<file path="src/rtl/rxd_link_pkg.sv">
// Shared encodings and constants for the rxd link supervisor.
package rxd_link_pkg;

   localparam int TMR_W = 20;

   typedef enum logic [1:0] {
      ST_RESET  = 2'd0,
      ST_ACQ    = 2'd1,
      ST_LOCKED = 2'd2,
      ST_FAULT  = 2'd3
   } link_state_e;

   typedef enum logic [1:0] {
      FC_NONE = 2'd0,
      FC_BRK  = 2'd1,
      FC_PERR = 2'd2,
      FC_TOUT = 2'd3
   } fault_code_e;

   // The timer starts at 0 on state entry, so a duration of N cycles ends at N-1.
   function automatic logic [TMR_W-1:0] tmr_tc(input int cycles);
      return TMR_W'(cycles - 1);
   endfunction

endpackage

</file>
<file path="src/rtl/rxd_link_qual.sv">
// Consecutive-condition counter: counts inc_i cycles, clr_i restarts it,
// hit_o flags the increment that reaches THRESH.
module rxd_link_qual #(
   parameter int THRESH = 8,
   parameter int CNT_W  = $clog2(THRESH + 1)
) (
   input  logic clk_i,
   input  logic rst_n_i,
   input  logic clr_i,
   input  logic inc_i,
   output logic hit_o
);

   logic [CNT_W-1:0] cnt_q;
   logic [CNT_W-1:0] cnt_d;

   always_comb begin
      cnt_d = cnt_q;
      if (clr_i) begin
         cnt_d = '0;
      end else if (inc_i && (cnt_q != CNT_W'(THRESH))) begin
         cnt_d = cnt_q + CNT_W'(1);
      end
   end

   always_ff @(posedge clk_i or negedge rst_n_i) begin
      if (!rst_n_i) begin
         cnt_q <= '0;
      end else begin
         cnt_q <= cnt_d;
      end
   end

   assign hit_o = inc_i && !clr_i && (cnt_q == CNT_W'(THRESH - 1));

endmodule

</file>
<file path="src/rtl/rxd_link_ctrl.sv">
// Bring-up / supervision sequencer for one rxd detector channel.
// Optional fault counter enabled by defining RXD_LINK_FAULT_CNT_EN.
//
// state     | meaning
// ST_RESET  | detector held in re-arm (det_clr_n low) for CLR_CYC cycles
// ST_ACQ    | waiting for LOCK_CONFIRM clean lock cycles, bounded by ACQ_TIMEOUT
// ST_LOCKED | link up, supervising brk / pulse_err / lock_stat
// ST_FAULT  | holdoff before retry, or parked once the retry budget is spent
module rxd_link_ctrl
   import rxd_link_pkg::*;
#(
   parameter int CLR_CYC      = 20,
   parameter int LOCK_CONFIRM = 2000,
   parameter int ACQ_TIMEOUT  = 400000,
   parameter int ERR_TOL      = 200,
   parameter int HOLDOFF      = 20000,
   parameter int MAX_RETRY    = 3
) (
   input  logic       clk_20M,
   input  logic       clr,
   input  logic       lock_stat,
   input  logic       pulse_err,
   input  logic       phaselock_brk,
   input  logic       fault_ack,
   output logic       det_clr_n,
   output logic       link_ok,
   output logic [1:0] link_state,
   output logic [1:0] fault_code,
   output logic       fault_latched,
   output logic [7:0] fault_cnt
);

   localparam int RTRY_W = 8;

   link_state_e        state_q, state_d;
   fault_code_e        code_q, code_d;
   logic [TMR_W-1:0]   tmr_q, tmr_d;
   logic [RTRY_W-1:0]  retry_q, retry_d;
   logic               latched_q, latched_d;
   logic               det_clr_n_q;
   logic               link_ok_q;
   logic               fault_ev;
   logic               clean_lock;
   logic               conf_hit;
   logic               err_hit;

   assign clean_lock = lock_stat && !pulse_err && !phaselock_brk;

   rxd_link_qual #(.THRESH(LOCK_CONFIRM)) u_confirm (
      .clk_i   (clk_20M),
      .rst_n_i (clr),
      .clr_i   ((state_q != ST_ACQ) || !clean_lock),
      .inc_i   ((state_q == ST_ACQ) && clean_lock),
      .hit_o   (conf_hit)
   );

   rxd_link_qual #(.THRESH(ERR_TOL)) u_err_tol (
      .clk_i   (clk_20M),
      .rst_n_i (clr),
      .clr_i   ((state_q != ST_LOCKED) || !pulse_err),
      .inc_i   ((state_q == ST_LOCKED) && pulse_err),
      .hit_o   (err_hit)
   );

   always_comb begin
      state_d   = state_q;
      code_d    = code_q;
      retry_d   = retry_q;
      latched_d = latched_q;
      fault_ev  = 1'b0;

      case (state_q)
         ST_RESET: begin
            if (tmr_q == tmr_tc(CLR_CYC)) state_d = ST_ACQ;
         end
         ST_ACQ: begin
            if (phaselock_brk) begin
               state_d  = ST_FAULT;
               code_d   = FC_BRK;
               fault_ev = 1'b1;
            end else if (tmr_q == tmr_tc(ACQ_TIMEOUT)) begin
               state_d  = ST_FAULT;
               code_d   = FC_TOUT;
               fault_ev = 1'b1;
            end else if (conf_hit) begin
               state_d  = ST_LOCKED;
               retry_d  = '0;
            end
         end
         ST_LOCKED: begin
            if (phaselock_brk) begin
               state_d  = ST_FAULT;
               code_d   = FC_BRK;
               fault_ev = 1'b1;
            end else if (err_hit) begin
               state_d  = ST_FAULT;
               code_d   = FC_PERR;
               fault_ev = 1'b1;
            end else if (!lock_stat) begin
               state_d  = ST_FAULT;
               code_d   = FC_TOUT;
               fault_ev = 1'b1;
            end
         end
         ST_FAULT: begin
            if (fault_ack) begin
               state_d   = ST_RESET;
               code_d    = FC_NONE;
               retry_d   = '0;
               latched_d = 1'b0;
            end else if (!latched_q && (tmr_q == tmr_tc(HOLDOFF))) begin
               state_d = ST_RESET;
            end
         end
         default: state_d = ST_RESET;
      endcase

      // A fault on the same edge as an ack takes precedence; the ack is dropped.
      if (fault_ev) begin
         retry_d = retry_q + RTRY_W'(1);
         if (retry_d == RTRY_W'(MAX_RETRY)) latched_d = 1'b1;
      end else if (fault_ack && (state_q != ST_FAULT)) begin
         code_d = FC_NONE;
      end

      if (state_d != state_q) begin
         tmr_d = '0;
      end else if (tmr_q != '1) begin
         tmr_d = tmr_q + TMR_W'(1);
      end else begin
         tmr_d = tmr_q;
      end
   end

   always_ff @(posedge clk_20M or negedge clr) begin
      if (!clr) begin
         state_q     <= ST_RESET;
         code_q      <= FC_NONE;
         tmr_q       <= '0;
         retry_q     <= '0;
         latched_q   <= 1'b0;
         det_clr_n_q <= 1'b0;
         link_ok_q   <= 1'b0;
      end else begin
         state_q     <= state_d;
         code_q      <= code_d;
         tmr_q       <= tmr_d;
         retry_q     <= retry_d;
         latched_q   <= latched_d;
         det_clr_n_q <= (state_d != ST_RESET);
         link_ok_q   <= (state_d == ST_LOCKED);
      end
   end

`ifdef RXD_LINK_FAULT_CNT_EN
   logic [7:0] fcnt_q;

   always_ff @(posedge clk_20M or negedge clr) begin
      if (!clr) begin
         fcnt_q <= '0;
      end else if (fault_ev && (fcnt_q != 8'hFF)) begin
         fcnt_q <= fcnt_q + 8'd1;
      end
   end

   assign fault_cnt = fcnt_q;
`else
   assign fault_cnt = 8'd0;
`endif

   assign det_clr_n     = det_clr_n_q;
   assign link_ok       = link_ok_q;
   assign link_state    = state_q;
   assign fault_code    = code_q;
   assign fault_latched = latched_q;

endmodule
</file>
<file path="config.mk">
export PLATFORM = ihp-sg13g2
export DESIGN_NAME = rxd_link_ctrl
export DESIGN_NICKNAME = d
export VERILOG_FILES = /design/src/rtl/rxd_link_pkg.sv /design/src/rtl/rxd_link_qual.sv /design/src/rtl/rxd_link_ctrl.sv
export SDC_FILE = /design/constraint.sdc
export NUM_CORES = 1
export LEC_CHECK = 0
export ABC_AREA = 1
export BUFFER_PORTS_ARGS = -buffer_cell sg13g2_buf_2
export CAP_MARGIN = 20
export CORE_MARGIN = 18
export CORE_UTILIZATION = 40
export CTS_BUF_LIST = sg13g2_buf_8 sg13g2_buf_16
export DETAILED_ROUTE_END_ITERATION = 7
export MAX_ROUTING_LAYER = Metal4
export PLACE_DENSITY_LB_ADDON = 0.2
export SLEW_MARGIN = 20
export SYNTH_ARGS = -nofsm -noshare
export SYNTH_HDL_FRONTEND = slang
export SYNTH_SLANG_ARGS = --single-unit
</file>
<file path="constraint.sdc">
create_clock -name clk_20M -period 2.6 [get_ports clk_20M]
set_input_delay 0.13 -clock clk_20M [delete_from_list [all_inputs] [get_ports clk_20M]]
set_output_delay 0.13 -clock clk_20M [all_outputs]
set_load 0.01 [all_outputs]
</file>
<file path="ihp-sg13g2_excerpts/config.mk">
# Some lines of ihp-sg13g2/config.mk
# A value set with ?= is a default, which the design's own settings replace.
export DONT_USE_CELLS += \
sg13g2_lgcp_1 \
sg13g2_sighold \
sg13g2_slgcp_1 \
sg13g2_dfrbp_2
export MIN_ROUTING_LAYER    ?= Metal2
export MAX_ROUTING_LAYER    ?= Metal5
</file>
<file path="ihp-sg13g2_excerpts/tech.lef">
# Some lines of ihp-sg13g2/lef/sg13g2_tech.lef
LAYER Metal1
  TYPE ROUTING ;
  DIRECTION HORIZONTAL ;
  PITCH 0.42 ;
  WIDTH 0.16 ;
END Metal1
LAYER Metal2
  TYPE ROUTING ;
  DIRECTION VERTICAL ;
  PITCH 0.48 ;
  WIDTH 0.20 ;
END Metal2
LAYER Metal3
  TYPE ROUTING ;
  DIRECTION HORIZONTAL ;
  PITCH 0.42 ;
  WIDTH 0.20 ;
END Metal3
LAYER Metal4
  TYPE ROUTING ;
  DIRECTION VERTICAL ;
  PITCH 0.48 ;
  WIDTH 0.20 ;
END Metal4
LAYER Metal5
  TYPE ROUTING ;
  DIRECTION HORIZONTAL ;
  PITCH 0.42 ;
  WIDTH 0.20 ;
END Metal5
# Some lines of ihp-sg13g2/lef/sg13g2_stdcell.lef
SITE CoreSite
  CLASS CORE ;
  SIZE 0.48 BY 3.78 ;
END CoreSite
</file>
<file path="ihp-sg13g2_excerpts/setRC.tcl">
# Some lines of ihp-sg13g2/setRC.tcl
# Resistance in kohm and capacitance in pF, per um of wire. Final timing uses extracted values instead.
set_layer_rc -layer Metal2 -resistance 2.53519E-03 -capacitance 1.69121E-04
set_layer_rc -layer Metal3 -resistance 1.54329E-03 -capacitance 1.82832E-04
set_layer_rc -layer Metal4 -resistance 6.31424E-04 -capacitance 1.66454E-04
set_layer_rc -layer Metal5 -resistance 6.84051E-04 -capacitance 8.57431E-05
set_wire_rc -signal -resistance 2.07259E-03 -capacitance 1.73072E-04
set_wire_rc -clock -resistance 2.48603E-03 -capacitance 1.44812E-04
</file>
<file path="ihp-sg13g2_excerpts/cells.lib">
/* An excerpt, not the whole library; the values are those that the flow read. Cells: for some kinds
   of gate, the type with the most total area after synthesis (run 1). Some cells of the worst setup
   path after layout (run 1) are included. Delay tables are given for some arcs of that path.
   Everything else is left out. */
/* ihp-sg13g2/lib/sg13g2_stdcell_typ_1p20V_25C.lib */
library (sg13g2_stdcell_typ_1p20V_25C) {
  delay_model : table_lookup;
  capacitive_load_unit (1,pf);
  leakage_power_unit : "1pW";
  time_unit : "1ns";
  voltage_unit : "1V";
  nom_temperature : 25;
  nom_voltage : 1.2;
  operating_conditions (sg13g2_stdcell_typ_1p20V_25C) {
    process : 1;
    temperature : 25;
    voltage : 1.2;
  }
  lu_table_template (TIMING_DELAY_7x7ds1) {
    variable_1 : input_net_transition;
    variable_2 : total_output_net_capacitance;
  }
  cell (sg13g2_buf_1) {
    area : 7.2576;
    pin (X) {
      direction : "output";
      function : "A";
      timing () {
        related_pin : "A";
        timing_sense : positive_unate;
        timing_type : combinational;
        cell_fall (TIMING_DELAY_7x7ds1) {
          index_1 ("0.0186, 0.0966, 0.174, 0.3294, 0.6408, 1.263, 2.5074");
          index_2 ("0.001, 0.0234, 0.039, 0.0648, 0.108, 0.18, 0.3");
          values ( \
            "0.0526983, 0.107891, 0.142774, 0.200168, 0.296146, 0.455843, 0.722237", \
            "0.0854813, 0.142136, 0.177085, 0.234525, 0.330515, 0.491617, 0.756459", \
            "0.105421, 0.163464, 0.198522, 0.256115, 0.352066, 0.511884, 0.778005", \
            "0.132725, 0.194589, 0.229552, 0.287209, 0.383192, 0.54323, 0.809102", \
            "0.16867, 0.237272, 0.27227, 0.32979, 0.425438, 0.585066, 0.851331", \
            "0.212305, 0.292907, 0.329177, 0.387075, 0.482603, 0.641712, 0.908017", \
            "0.262584, 0.362418, 0.402889, 0.463657, 0.559591, 0.719389, 0.985341" \
          );
        }
      }
    }
    pin (A) {
      direction : "input";
      capacitance : 0.00226339;
    }
  }
  cell (sg13g2_dfrbpq_1) {
    area : 48.9888;
    cell_leakage_power : 510.516;
    pin (Q) {
      direction : "output";
      function : "IQ";
    }
    pin (CLK) {
      direction : "input";
      capacitance : 0.00276968;
    }
    pin (D) {
      direction : "input";
      capacitance : 0.00141962;
    }
    pin (RESET_B) {
      direction : "input";
      capacitance : 0.00508666;
    }
    ff (IQ,IQN) {
      clear : "RESET_B'";
      clocked_on : "CLK";
      next_state : "D";
    }
  }
  cell (sg13g2_nand2_1) {
    area : 7.2576;
    cell_leakage_power : 81.2456;
    pin (Y) {
      direction : "output";
      function : "!(A*B)";
    }
    pin (A) {
      direction : "input";
      capacitance : 0.00288593;
    }
    pin (B) {
      direction : "input";
      capacitance : 0.00297812;
    }
  }
  cell (sg13g2_nand3b_1) {
    area : 12.7008;
    pin (Y) {
      direction : "output";
      function : "!(!A_N*B*C)";
      timing () {
        related_pin : "B";
        timing_sense : negative_unate;
        timing_type : combinational;
        cell_fall (TIMING_DELAY_7x7ds1) {
          index_1 ("0.0186, 0.0966, 0.174, 0.3294, 0.6408, 1.263, 2.5074");
          index_2 ("0.001, 0.0234, 0.039, 0.0648, 0.108, 0.18, 0.3");
          values ( \
            "0.0562315, 0.19242, 0.285745, 0.439816, 0.697499, 1.12695, 1.84265", \
            "0.0810279, 0.225939, 0.319727, 0.47418, 0.73225, 1.16213, 1.87851", \
            "0.0980159, 0.25704, 0.352557, 0.507577, 0.765987, 1.19567, 1.91296", \
            "0.121287, 0.31072, 0.413477, 0.572987, 0.832639, 1.26295, 1.97972", \
            "0.153734, 0.397579, 0.516569, 0.692803, 0.964421, 1.39853, 2.11516", \
            "0.200712, 0.527741, 0.677613, 0.888549, 1.195, 1.65775, 2.38904", \
            "0.271947, 0.712413, 0.913553, 1.18291, 1.56147, 2.09513, 2.89043" \
          );
        }
      }
    }
    pin (A_N) {
      direction : "input";
      capacitance : 0.00222256;
    }
    pin (B) {
      direction : "input";
      capacitance : 0.00297309;
    }
    pin (C) {
      direction : "input";
      capacitance : 0.00298984;
    }
  }
  cell (sg13g2_nor2_1) {
    area : 7.2576;
    cell_leakage_power : 82.9235;
    pin (Y) {
      direction : "output";
      function : "!(A+B)";
    }
    pin (A) {
      direction : "input";
      capacitance : 0.00304068;
    }
    pin (B) {
      direction : "input";
      capacitance : 0.00291906;
    }
  }
}
</file>
# == Use of the excerpt's cells after synthesis (run 1) ==
# synth_cells_by_type
lib_cell,n,total_area_um2
dfrbpq_1,54,2645.4
nand2_1,60,435.5
nor2_1,49,355.6
buf_1,10,72.6
nand3b_1,4,50.8
other types (20),195,1683.7
total,372,5243.5

# == Slew, load and delay along the final worst setup path (run 1) ==
# With extracted wires. A load is pins plus wire; the timer also models wire resistance, so a delay can differ from the table's value at that load.
# layout_path_start
path_kind,register to register
launch_clock_arrival_ns,0.1741
# layout_arcs
lib_cell,pins,edges,wire_delay_in_ns,input_slew_ns,load_pF,cell_delay_ns
dfrbpq_1,CLK to Q,rise to rise,0.0000,0.0297,0.0319,0.2503
inv_1,A to Y,rise to fall,0.0002,0.1347,0.0139,0.0964
nor3_1,C to Y,fall to rise,0.0001,0.0720,0.0084,0.1399
nand3b_1,B to Y,rise to fall,0.0000,0.1490,0.0220,0.2372
nor3_1,C to Y,fall to rise,0.0005,0.2118,0.0135,0.2294
nand2_1,A to Y,rise to fall,0.0002,0.2193,0.0048,0.0954
nand2_1,A to Y,fall to rise,0.0001,0.0705,0.0100,0.0683
nand2_1,A to Y,rise to fall,0.0001,0.0577,0.0040,0.0554
nor2_1,B to Y,fall to rise,0.0000,0.0410,0.0078,0.0832
nand2_1,A to Y,rise to fall,0.0000,0.0854,0.0064,0.0760
a21oi_2,A1 to Y,fall to rise,0.0000,0.0572,0.0491,0.2007
nand4_1,C to Y,rise to fall,0.0011,0.2237,0.0135,0.2408
buf_1,A to X,fall to fall,0.0000,0.1892,0.0574,0.2420
nand2_2,A to Y,fall to rise,0.0009,0.1823,0.0023,0.0518
# layout_capture
arrival_time_ns,2.2442
t_required_ns,2.6543
path_slack_ns,0.4101

==> results of run 1 <==
[through the flow]
step           setup slack, ns  total power [mW]  utilization (%)  std cells
6_report                 0.410              2.18             43.2        404
5_1_grt                 0.0607              2.29             43.2        404
4_1_cts                  0.399              2.19             43.2        404
3_5_place_dp             0.414              1.73             41.5        393
3_3_place_gp             0.406              1.73             41.5        393
2_1_floorplan            0.970              1.59                -        379
[flip-flops by register name (all words and copies together), names as in the netlist]
register / count
fault_code: 2
retry_q: 8
det_clr_n: 1
tmr_q: 20
u_err_tol.cnt_q: 8
fault_latched: 1
link_state: 2
link_ok: 1
u_confirm.cnt_q: 11
[layout make-up]
cell class / instances / area, µm²
fill: 820 / 7360
clock inverter: 2 / 10.9
timing repair buffer: 26 / 210
tie: 8 / 58.1
clock buffer: 9 / 212
multi-input combinational: 242 / 2120
sequential: 54 / 2650
inverter: 63 / 343
[cell families after synthesis]
group,count (synthesis),share of synthesized area [%]
flops,54,50.5
xor+xnor,2,0.554
buf+inv,75,9.07
compound gates,35,6.33
other cells,1,0.138
simple gates,205,33.5
[critical path, cell delays in order (launching register included)]
cell	delay [ns]
dfrbpq_1	0.25
inv_1	0.10
nor3_1	0.14
nand3b_1	0.24
nor3_1	0.23
nand2_1	0.10
nand2_1	0.07
nand2_1	0.06
nor2_1	0.08
nand2_1	0.08
a21oi_2	0.20
nand4_1	0.24
buf_1	0.24
nand2_2	0.05
[path summary, 6_finish.rpt]
check | startpoint | endpoint | slack [ns] | cells after the start
setup / recovery | link_state[0]$_DFF_PN0_ | tmr_q[15]$_DFFE_PN0P_ | 0.41 | 13
hold / removal | phaselock_brk | fault_code[1]$_DFF_PN0_ | 0.20 | 4
setup reg to reg | link_state[0]$_DFF_PN0_ | tmr_q[15]$_DFFE_PN0P_ | 0.41 | 13
hold reg to reg | u_err_tol.cnt_q[0]$_DFFE_PN0P_ | u_err_tol.cnt_q[0]$_DFFE_PN0P_ | 0.27 | 1
max in group asynchronous | clr | u_err_tol.cnt_q[2]$_DFFE_PN0P_ | 1.94 | 3
min in group asynchronous | clr | tmr_q[13]$_DFFE_PN0P_ | 0.36 | 2
[cell usage in the layout, fill, tap and decap left out, types with 2 or more instances in the layout]
cell type / n
inv_1: 65
nand2_1: 60
dfrbpq_1: 54
nor2_1: 49
nor3_1: 31
nand3_1: 24
o21ai_1: 23
buf_1: 14
nand2_2: 12
buf_2: 12
buf_8: 9
a21oi_1: 8
tielo: 8
nand4_1: 6
nand2b_1: 6
nor4_1: 4
nor3_2: 4
nand3b_1: 4
nor2b_1: 2
xnor2_1: 2
a22oi_1: 2
a21oi_2: 2
[routing by layer]
layer   track usage (%)  vias to the layer above
Metal2             12.5                     1021
Metal4                0                        0
Metal5                -                        -
Metal3             8.76                       22
Metal1                -                     1285
[report_power, final]
| group | internal, mW | switching, mW |
|---|---|---|
| logic | 0.133 | 0.293 |
| clock network | 0.257 | 0.196 |
| registers | 1.26 | 0.0399 |
| total | 1.65 | 0.529 |
==> summary.txt, run 1 <==
Status -> finished, final reports clean
Hold Buf Count CTS -> 0
Per-cell routed wire length -> 20.2 µm
Starting DRC count in detailed routing -> 135
RSZ-0062 raised after global routing -> no
N_diodes -> 0
Mapped Avg Cell Area -> 14.1 µm²
DR WL Metal3 -> 3740 µm
Die H -> 150 µm
Synth warnings -> 1
Largest net degree at the start of global routing -> 9
Aggregate global routing overflow -> 0
Synth Flop Type -> dfrbpq_1
Global-route usage over all layers -> 7.23%
Synth cell types -> 25
Total Negative Setup Slacks -> 0 ns
CTS Buf Count -> 9
Routed Antenna Nets -> 0
Die X -> 150 µm
Tapcell Cnt -> 0
NumNets Final -> 410
Cell Pwr Density -> 389 nW/µm²
Hold/Removal Path Class -> in -> reg
CTS tree -> done
Max-slew violation count -> 0
Skew final -> 0.00461 ns
Core footprint -> 13000 µm²
Total die area -> 22600 µm²
Area Overhead vs Synth -> 6.71%
Critical path capture point type -> flop
Final Cycle Share -> 84.2%
Initial antenna violation count -> 0
DPL Wire Length -> 6300 µm
Top sig layer -> Metal4
Post-route cell area -> 5600 µm²
First-pass GRT wire length -> 13800 µm
Tmin final -> 2.19 ns
Synthesized instance count -> 372
Initial Utilization -> 40.5%
Max Cap Viol -> 0
Cell Area, Placed -> 5370 µm²
DRC Markers -> 0
Max-fanout violation count -> 0
Slew HR -> 88.5%
Area contributors post-synth -> dfrbpq_1 50%, nand2_1 8.3%, nor2_1 6.8%
Vias -> 2328
VDD IR max -> 0.00426 V
Fmax -> 457 MHz
Crit path kind -> reg -> reg
Critical Path RT -> 2.65 ns
Cell Area, Synth -> 5240 µm²
#FFs+latches synth -> 54
Critical Path Start Type -> flop
CTS Root Cell -> buf_8
Top-area cell type share of the netlist area -> 50.5%
Drt pass-1 iters -> 4
Top cells by count, synth -> 63 x inv_1, 60 x nand2_1, 54 x dfrbpq_1, 49 x nor2_1, 31 x nor3_1
Total Wirelength -> 8140 µm
Vias in the first global route -> 2429
Final setup vio count -> 0
CTS sink count -> 54
IO Count -> 21
Skew-Pair Late Insertion Delay -> 0.18 ns
Post-CTS sizing -> 0
Vias per cell -> 5.76
P_leak -> 477 nW
CP Max Fanout -> 8
H-tree depth -> 3
Metal4 WL -> 91 µm
Buffers on Ports -> 12
Worst-case clock buffer depth -> 2
FP Rows -> 30
Worst-Margin Slew -> 0.289 ns
Metal2 Wirelength -> 4310 µm
Routability cong. -> 0.581
Count leader, synth -> inv_1
Final Hold Fails -> 0
Post-synth top area cell -> dfrbpq_1
Post-CTS setup buffers -> 0
Hold WS -> 0.196 ns
Worst EP arrival -> 2.24 ns
Worst-path clk slew -> 0.03 ns
Seq/Total Area, Yosys -> 50.5%
Share of cells above drive strength 1 -> 9.65%
(Power assumes the default switching activity.)
==> run 2, diff against run 1 <==
ABC_AREA = 0   (was 1)
clock period = 2.05 ns   (was 2.6 ns; I/O delays follow)
==> summary.txt, run 2 <==
Final Cycle Share -> 82.9%
Routability cong. -> 0.581
Status -> finished, final reports clean
Core footprint -> 13000 µm²
Cell Area, Synth -> 5300 µm²
Worst-path clk slew -> 0.03 ns
Critical Path RT -> 2.10 ns
Area Overhead vs Synth -> 6.78%
Non-Filler Instances -> 358
RSZ-0062 raised after global routing -> no
Hold Buf Count CTS -> 0
DRC Markers -> 0
#FFs+latches synth -> 54
Mapped Avg Cell Area -> 16.3 µm²
FF/Latch Area -> 2650 µm²
Final Power -> 2.88 mW
Largest registers in the final layout -> tmr_q: 20 flops, u_confirm.cnt_q: 11 flops
Commonest non-fill, non-tap cell in the layout -> dfrbpq_1
Cell Pwr Density -> 510 nW/µm²
Placed cells -> 347
Die H -> 151 µm
Hold/Removal Path Class -> in -> reg
Multi-input combinational cell area -> 2360 µm²
Largest net degree at the start of global routing -> 9
Largest register by flop count -> tmr_q
Final setup margin -> 0.350 ns
Vias per cell -> 6.36
Synth cell types -> 34
Hold WS -> 0.119 ns
Worst-case clock buffer depth -> 2
Total Wirelength -> 8400 µm
Synth warnings -> 1
Worst Hold Launch -> fault_ack
Slew HR -> 86.9%
Top cells by count, synth -> 54 x dfrbpq_1, 45 x nor2_1, 23 x nand2_1, 22 x inv_1, 18 x a21oi_1
Synth Flop Type -> dfrbpq_1
Post-synth top area cell -> dfrbpq_1
Reg2Reg Setup Slack -> 0.35 ns
Die X -> 151 µm
Critical Path Start Type -> flop
CP Max Fanout -> 8
Post-CTS setup buffers -> 0
Max-slew violation count -> 0
Drt pass-1 iters -> 4
Seq/Total Area, Yosys -> 50.0%
CTS sink count -> 54
Worst r2r path cells -> 6
FP Rows -> 30
Critical path capture point type -> flop
Aggregate global routing overflow -> 0
Tmin final -> 1.70 ns
Buffers on Ports -> 12
CP Launch Point -> tmr_q[2]$_DFFE_PN0P_
Worst Hold Depth -> 2
Vias in the first global route -> 2475
Worst reg2reg path startpoint -> tmr_q[2]$_DFFE_PN0P_
Max-fanout violation count -> 0
VDD IR max -> 0.00602 V
Worst-Margin Slew -> 0.328 ns
CTS tree -> done
Crit path kind -> reg -> reg
Vias -> 2278
Worst slack, placed -> 0.361 ns
NumNets Final -> 364
H-tree depth -> 3
CTS Root Cell -> buf_8
Max Cap Viol -> 0
Share of cells above drive strength 1 -> 10.1%
Starting DRC count in detailed routing -> 90
Post-CTS sizing -> 0
Routed Antenna Nets -> 0
IO Count -> 21
Cell Area, Placed -> 5430 µm²
Fillers -> 802
Final Hold Fails -> 0
Post-route cell area -> 5660 µm²
Top-area cell type share of the netlist area -> 50.0%
Largest register FFs -> 20
Skew final -> 0.00387 ns
Worst EP arrival -> 1.75 ns
Most frequent cells in the layout -> 54 x dfrbpq_1, 45 x nor2_1, 24 x inv_1
Initial Utilization -> 40.7%
Post-route core utilization -> 43.5%
CTS Buf Count -> 9
Per-cell routed wire length -> 23.5 µm
P_leak -> 480 nW
Skew-Pair Late Insertion Delay -> 0.18 ns
Initial antenna violation count -> 0
Area contributors post-synth -> dfrbpq_1 50%, nor2_1 6.2%, xor2_1 4.4%
Final setup vio count -> 0
DPL Wire Length -> 6280 µm
N_diodes -> 0
Total die area -> 22800 µm²
Count leader, synth -> dfrbpq_1
Total Negative Setup Slacks -> 0 ns
First-pass GRT wire length -> 14400 µm
Fmax -> 588 MHz
Global-route usage over all layers -> 7.59%
Tapcell Cnt -> 0
Synthesized instance count -> 324
==> run 2: metal layers <==
metal	wire, µm	track usage [%]
Metal4	148	0.183
Metal5	0	-
Metal3	3730	8.65
Metal2	4530	13.6
==> run 2: cell type report <==
cell class	instances	share of cell area, %
clock inverter	2	0.192
clock buffer	9	3.75
multi-input combinational	232	41.7
tie	8	1.03
inverter	22	2.12
timing repair buffer	31	4.40
sequential	54	46.8
==> run 2: logic make-up (layout without fill, tap and decap cells) <==
kind of cell,after synthesis,after routing,synth area share (%)
buffers and inverters,37,64,5.34
and+or+nand+nor,155,155,27.6
xor gates and xnor gates,30,30,8.22
other,1,8,0.137
DFF,54,54,50.0
AOI/OAI and AO/OA,47,47,8.77
==> run 2: final timing paths <==
path	endpoint
min in group asynchronous	tmr_q[4]$_DFFE_PN0P_
min	fault_code[1]$_DFF_PN0_
max in group asynchronous	fault_code[0]$_DFF_PN0_
max reg2reg	tmr_q[18]$_DFFE_PN0P_
min reg2reg	u_err_tol.cnt_q[0]$_DFFE_PN0P_
max	tmr_q[18]$_DFFE_PN0P_
==> run 2: worst max-delay path, stage by stage, from the launching register on <==
cell and delay [ns]:
dfrbpq_1 0.22, and4_2 0.23, and4_2 0.23, nand4_1 0.31, nand4_1 0.24, buf_1 0.25, nor3_2 0.09
==> run 2: power by group <==
group | internal [mW] | switching, mW
logic | 0.213 | 0.358
clock network | 0.326 | 0.257
registers | 1.63 | 0.0962
==> run 3, diff against run 2 <==
ABC_AREA = 1   (was 0)
clock period = 1.4 ns   (was 2.05 ns; I/O delays follow)
==> summary.txt, run 3 (synthesis gave the netlist of run 1 again) <==
Total Wirelength -> 9450 µm
Starting DRC count in detailed routing -> 128
Failing checks -> negative setup slack
Psw -> 1.15 mW
H-tree depth -> 3
Skew final -> 0.00441 ns
Worst-Margin Slew -> 0.216 ns
Area Overhead vs Synth -> 28.0%
Critical path capture point type -> flop
Routability cong. -> 0.572
Largest net degree at the start of global routing -> 9
CP max-delay cell -> dfrbpq_2
Multi-input combinational cell area -> 2310 µm²
Crit-path cells -> nand2_2 -> nor3_2 -> nand3_1 -> buf_2 -> buf_8 -> nor2_2 -> nand2_2 -> inv_2 -> o21ai_1 -> buf_2 -> nand2_2 -> inv_2 -> buf_2 -> nor2_2 -> inv_2 -> buf_1 -> o21ai_1
Final setup vio count -> 33
Skew-Pair Late Insertion Delay -> 0.18 ns
Critical Path Start Type -> flop
Max-fanout violation count -> 0
Most frequent cells in the layout -> 96 x buf_1, 64 x inv_1, 50 x dfrbpq_1
Vias -> 2712
Routed Antenna Nets -> 0
DPL Wire Length -> 6940 µm
P_leak -> 418 nW
Status -> finished with violations
Hold/Removal Path Class -> in -> async
Per-cell routed wire length -> 18.5 µm
Buffers on Ports -> 12
Max incr delay on CP -> 0.19 ns
Tmin final -> 1.53 ns
CTS tree -> done
First-pass GRT wire length -> 15500 µm
VDD IR max -> 0.00725 V
Worst-case clock buffer depth -> 2
Crit path kind -> reg -> reg
Tapcell Cnt -> 0
Die H -> 150 µm
Final setup margin -> -0.132 ns
Core footprint -> 13000 µm²
CTS Buf Count -> 9
Switch share -> 25.4%
Logic pwr share -> 27.5%
Sequential power share -> 53.2%
N_diodes -> 0
Fmax -> 653 MHz
Drt pass-1 iters -> 4
CP Max Fanout -> 3
Slew HR -> 91.4%
FF/Latch Area -> 2650 µm²
Max Cap Viol -> 0
Final Cycle Share -> 109%
Largest register FFs -> 20
Vias in the first global route -> 2847
Total die area -> 22600 µm²
Die X -> 150 µm
Clock power share -> 19.3%
Max-slew violation count -> 0
Hold Buf Count CTS -> 0
CTS sink count -> 54
Aggregate global routing overflow -> 0
RSZ-0062 raised after global routing -> yes
NumNets Final -> 512
Hold WS -> 0.108 ns
Cell Pwr Density -> 672 nW/µm²
Total Negative Setup Slacks -> -3.31 ns
Worst-path clk slew -> 0.03 ns
DRC Markers -> 0
Largest registers in the final layout -> tmr_q: 20 flops, u_confirm.cnt_q: 11 flops
Initial Utilization -> 40.5%
Worst r2r path cells -> 17
Vias per cell -> 5.31
FP Rows -> 30
Worst EP arrival -> 1.58 ns
Global-route usage over all layers -> 8.21%
CTS Root Cell -> buf_8
Share of cells above drive strength 1 -> 21.1%
Final Hold Fails -> 0
Commonest non-fill, non-tap cell in the layout -> buf_1
P_int -> 3.36 mW
IO Count -> 21
Largest register by flop count -> tmr_q
Initial antenna violation count -> 0
Critical Path RT -> 1.45 ns
Fillers -> 790
-- run 3: area by class of cell --
class / instances / share of cell area, %
multi-input cells: 242 / 34.4
repair buffers: 128 / 16.2
inverters: 63 / 5.32
flip-flops and latches: 54 / 39.5
clock inverters: 7 / 0.568
clock buffers: 9 / 3.16
tie cells: 8 / 0.865
-- run 3: final timing paths --
path	from	endpoint	slack (ns)
setup / recovery	tmr_q[1]$_DFFE_PN0P_	retry_q[0]$_DFFE_PN0P_	-0.13
hold / removal	clr	retry_q[5]$_DFFE_PN0P_	0.11
setup reg to reg	tmr_q[1]$_DFFE_PN0P_	retry_q[0]$_DFFE_PN0P_	-0.13
hold reg to reg	u_err_tol.cnt_q[0]$_DFFE_PN0P_	u_err_tol.cnt_q[0]$_DFFE_PN0P_	0.27
max in group asynchronous	clr	u_err_tol.cnt_q[3]$_DFFE_PN0P_	0.84
min in group clk_20M	fault_ack	fault_code[1]$_DFF_PN0_	0.18
-- run 3: through the flow --
stage               util (%)  power, mW  instances  cell area [µm²]  worst slack [ns]
floorplan                  -       2.96        379             5310            -0.230
CTS                     50.1       4.46        507             6490            -0.191
global route            51.8       4.77        511             6710            -0.270
finish                  51.8       4.51        511             6710            -0.132
detailed placement      46.5       3.40        476             6020            -0.270
global placement        46.5       3.39        476             6020            -0.243
-- run 3: timing repair --
item,CTS,global route
endpoints found under the setup margin,32,36
setup buffers,15,10
pin swaps,10,20
gates resized for setup,25,41
-- run 3: worst max-delay path, delay by kind of cell (launching register included) --
kind	cells	cell delay, ns
buf+inv	8	0.56
flops	1	0.19
compound gates	2	0.10
simple gates	7	0.55
-- run 3: power groups by stage --
stage          sequential, mW  combinational, mW  clock, mW
3_5_place_dp             2.41              0.991          0
4_1_cts                  2.39               1.16      0.898
6_report                 2.40               1.24      0.868
5_1_grt                  2.41               1.39      0.958
2_1_floorplan            2.43              0.536          0
3_3_place_gp             2.41              0.982          0
-- run 3: routing by layer --
metal,share of wire [%],routed length (µm),GRT usage (%)
Metal2,53,4980,14.0
Metal5,0,0,-
Metal3,44,4160,9.96
Metal4,3.2,302,0.102
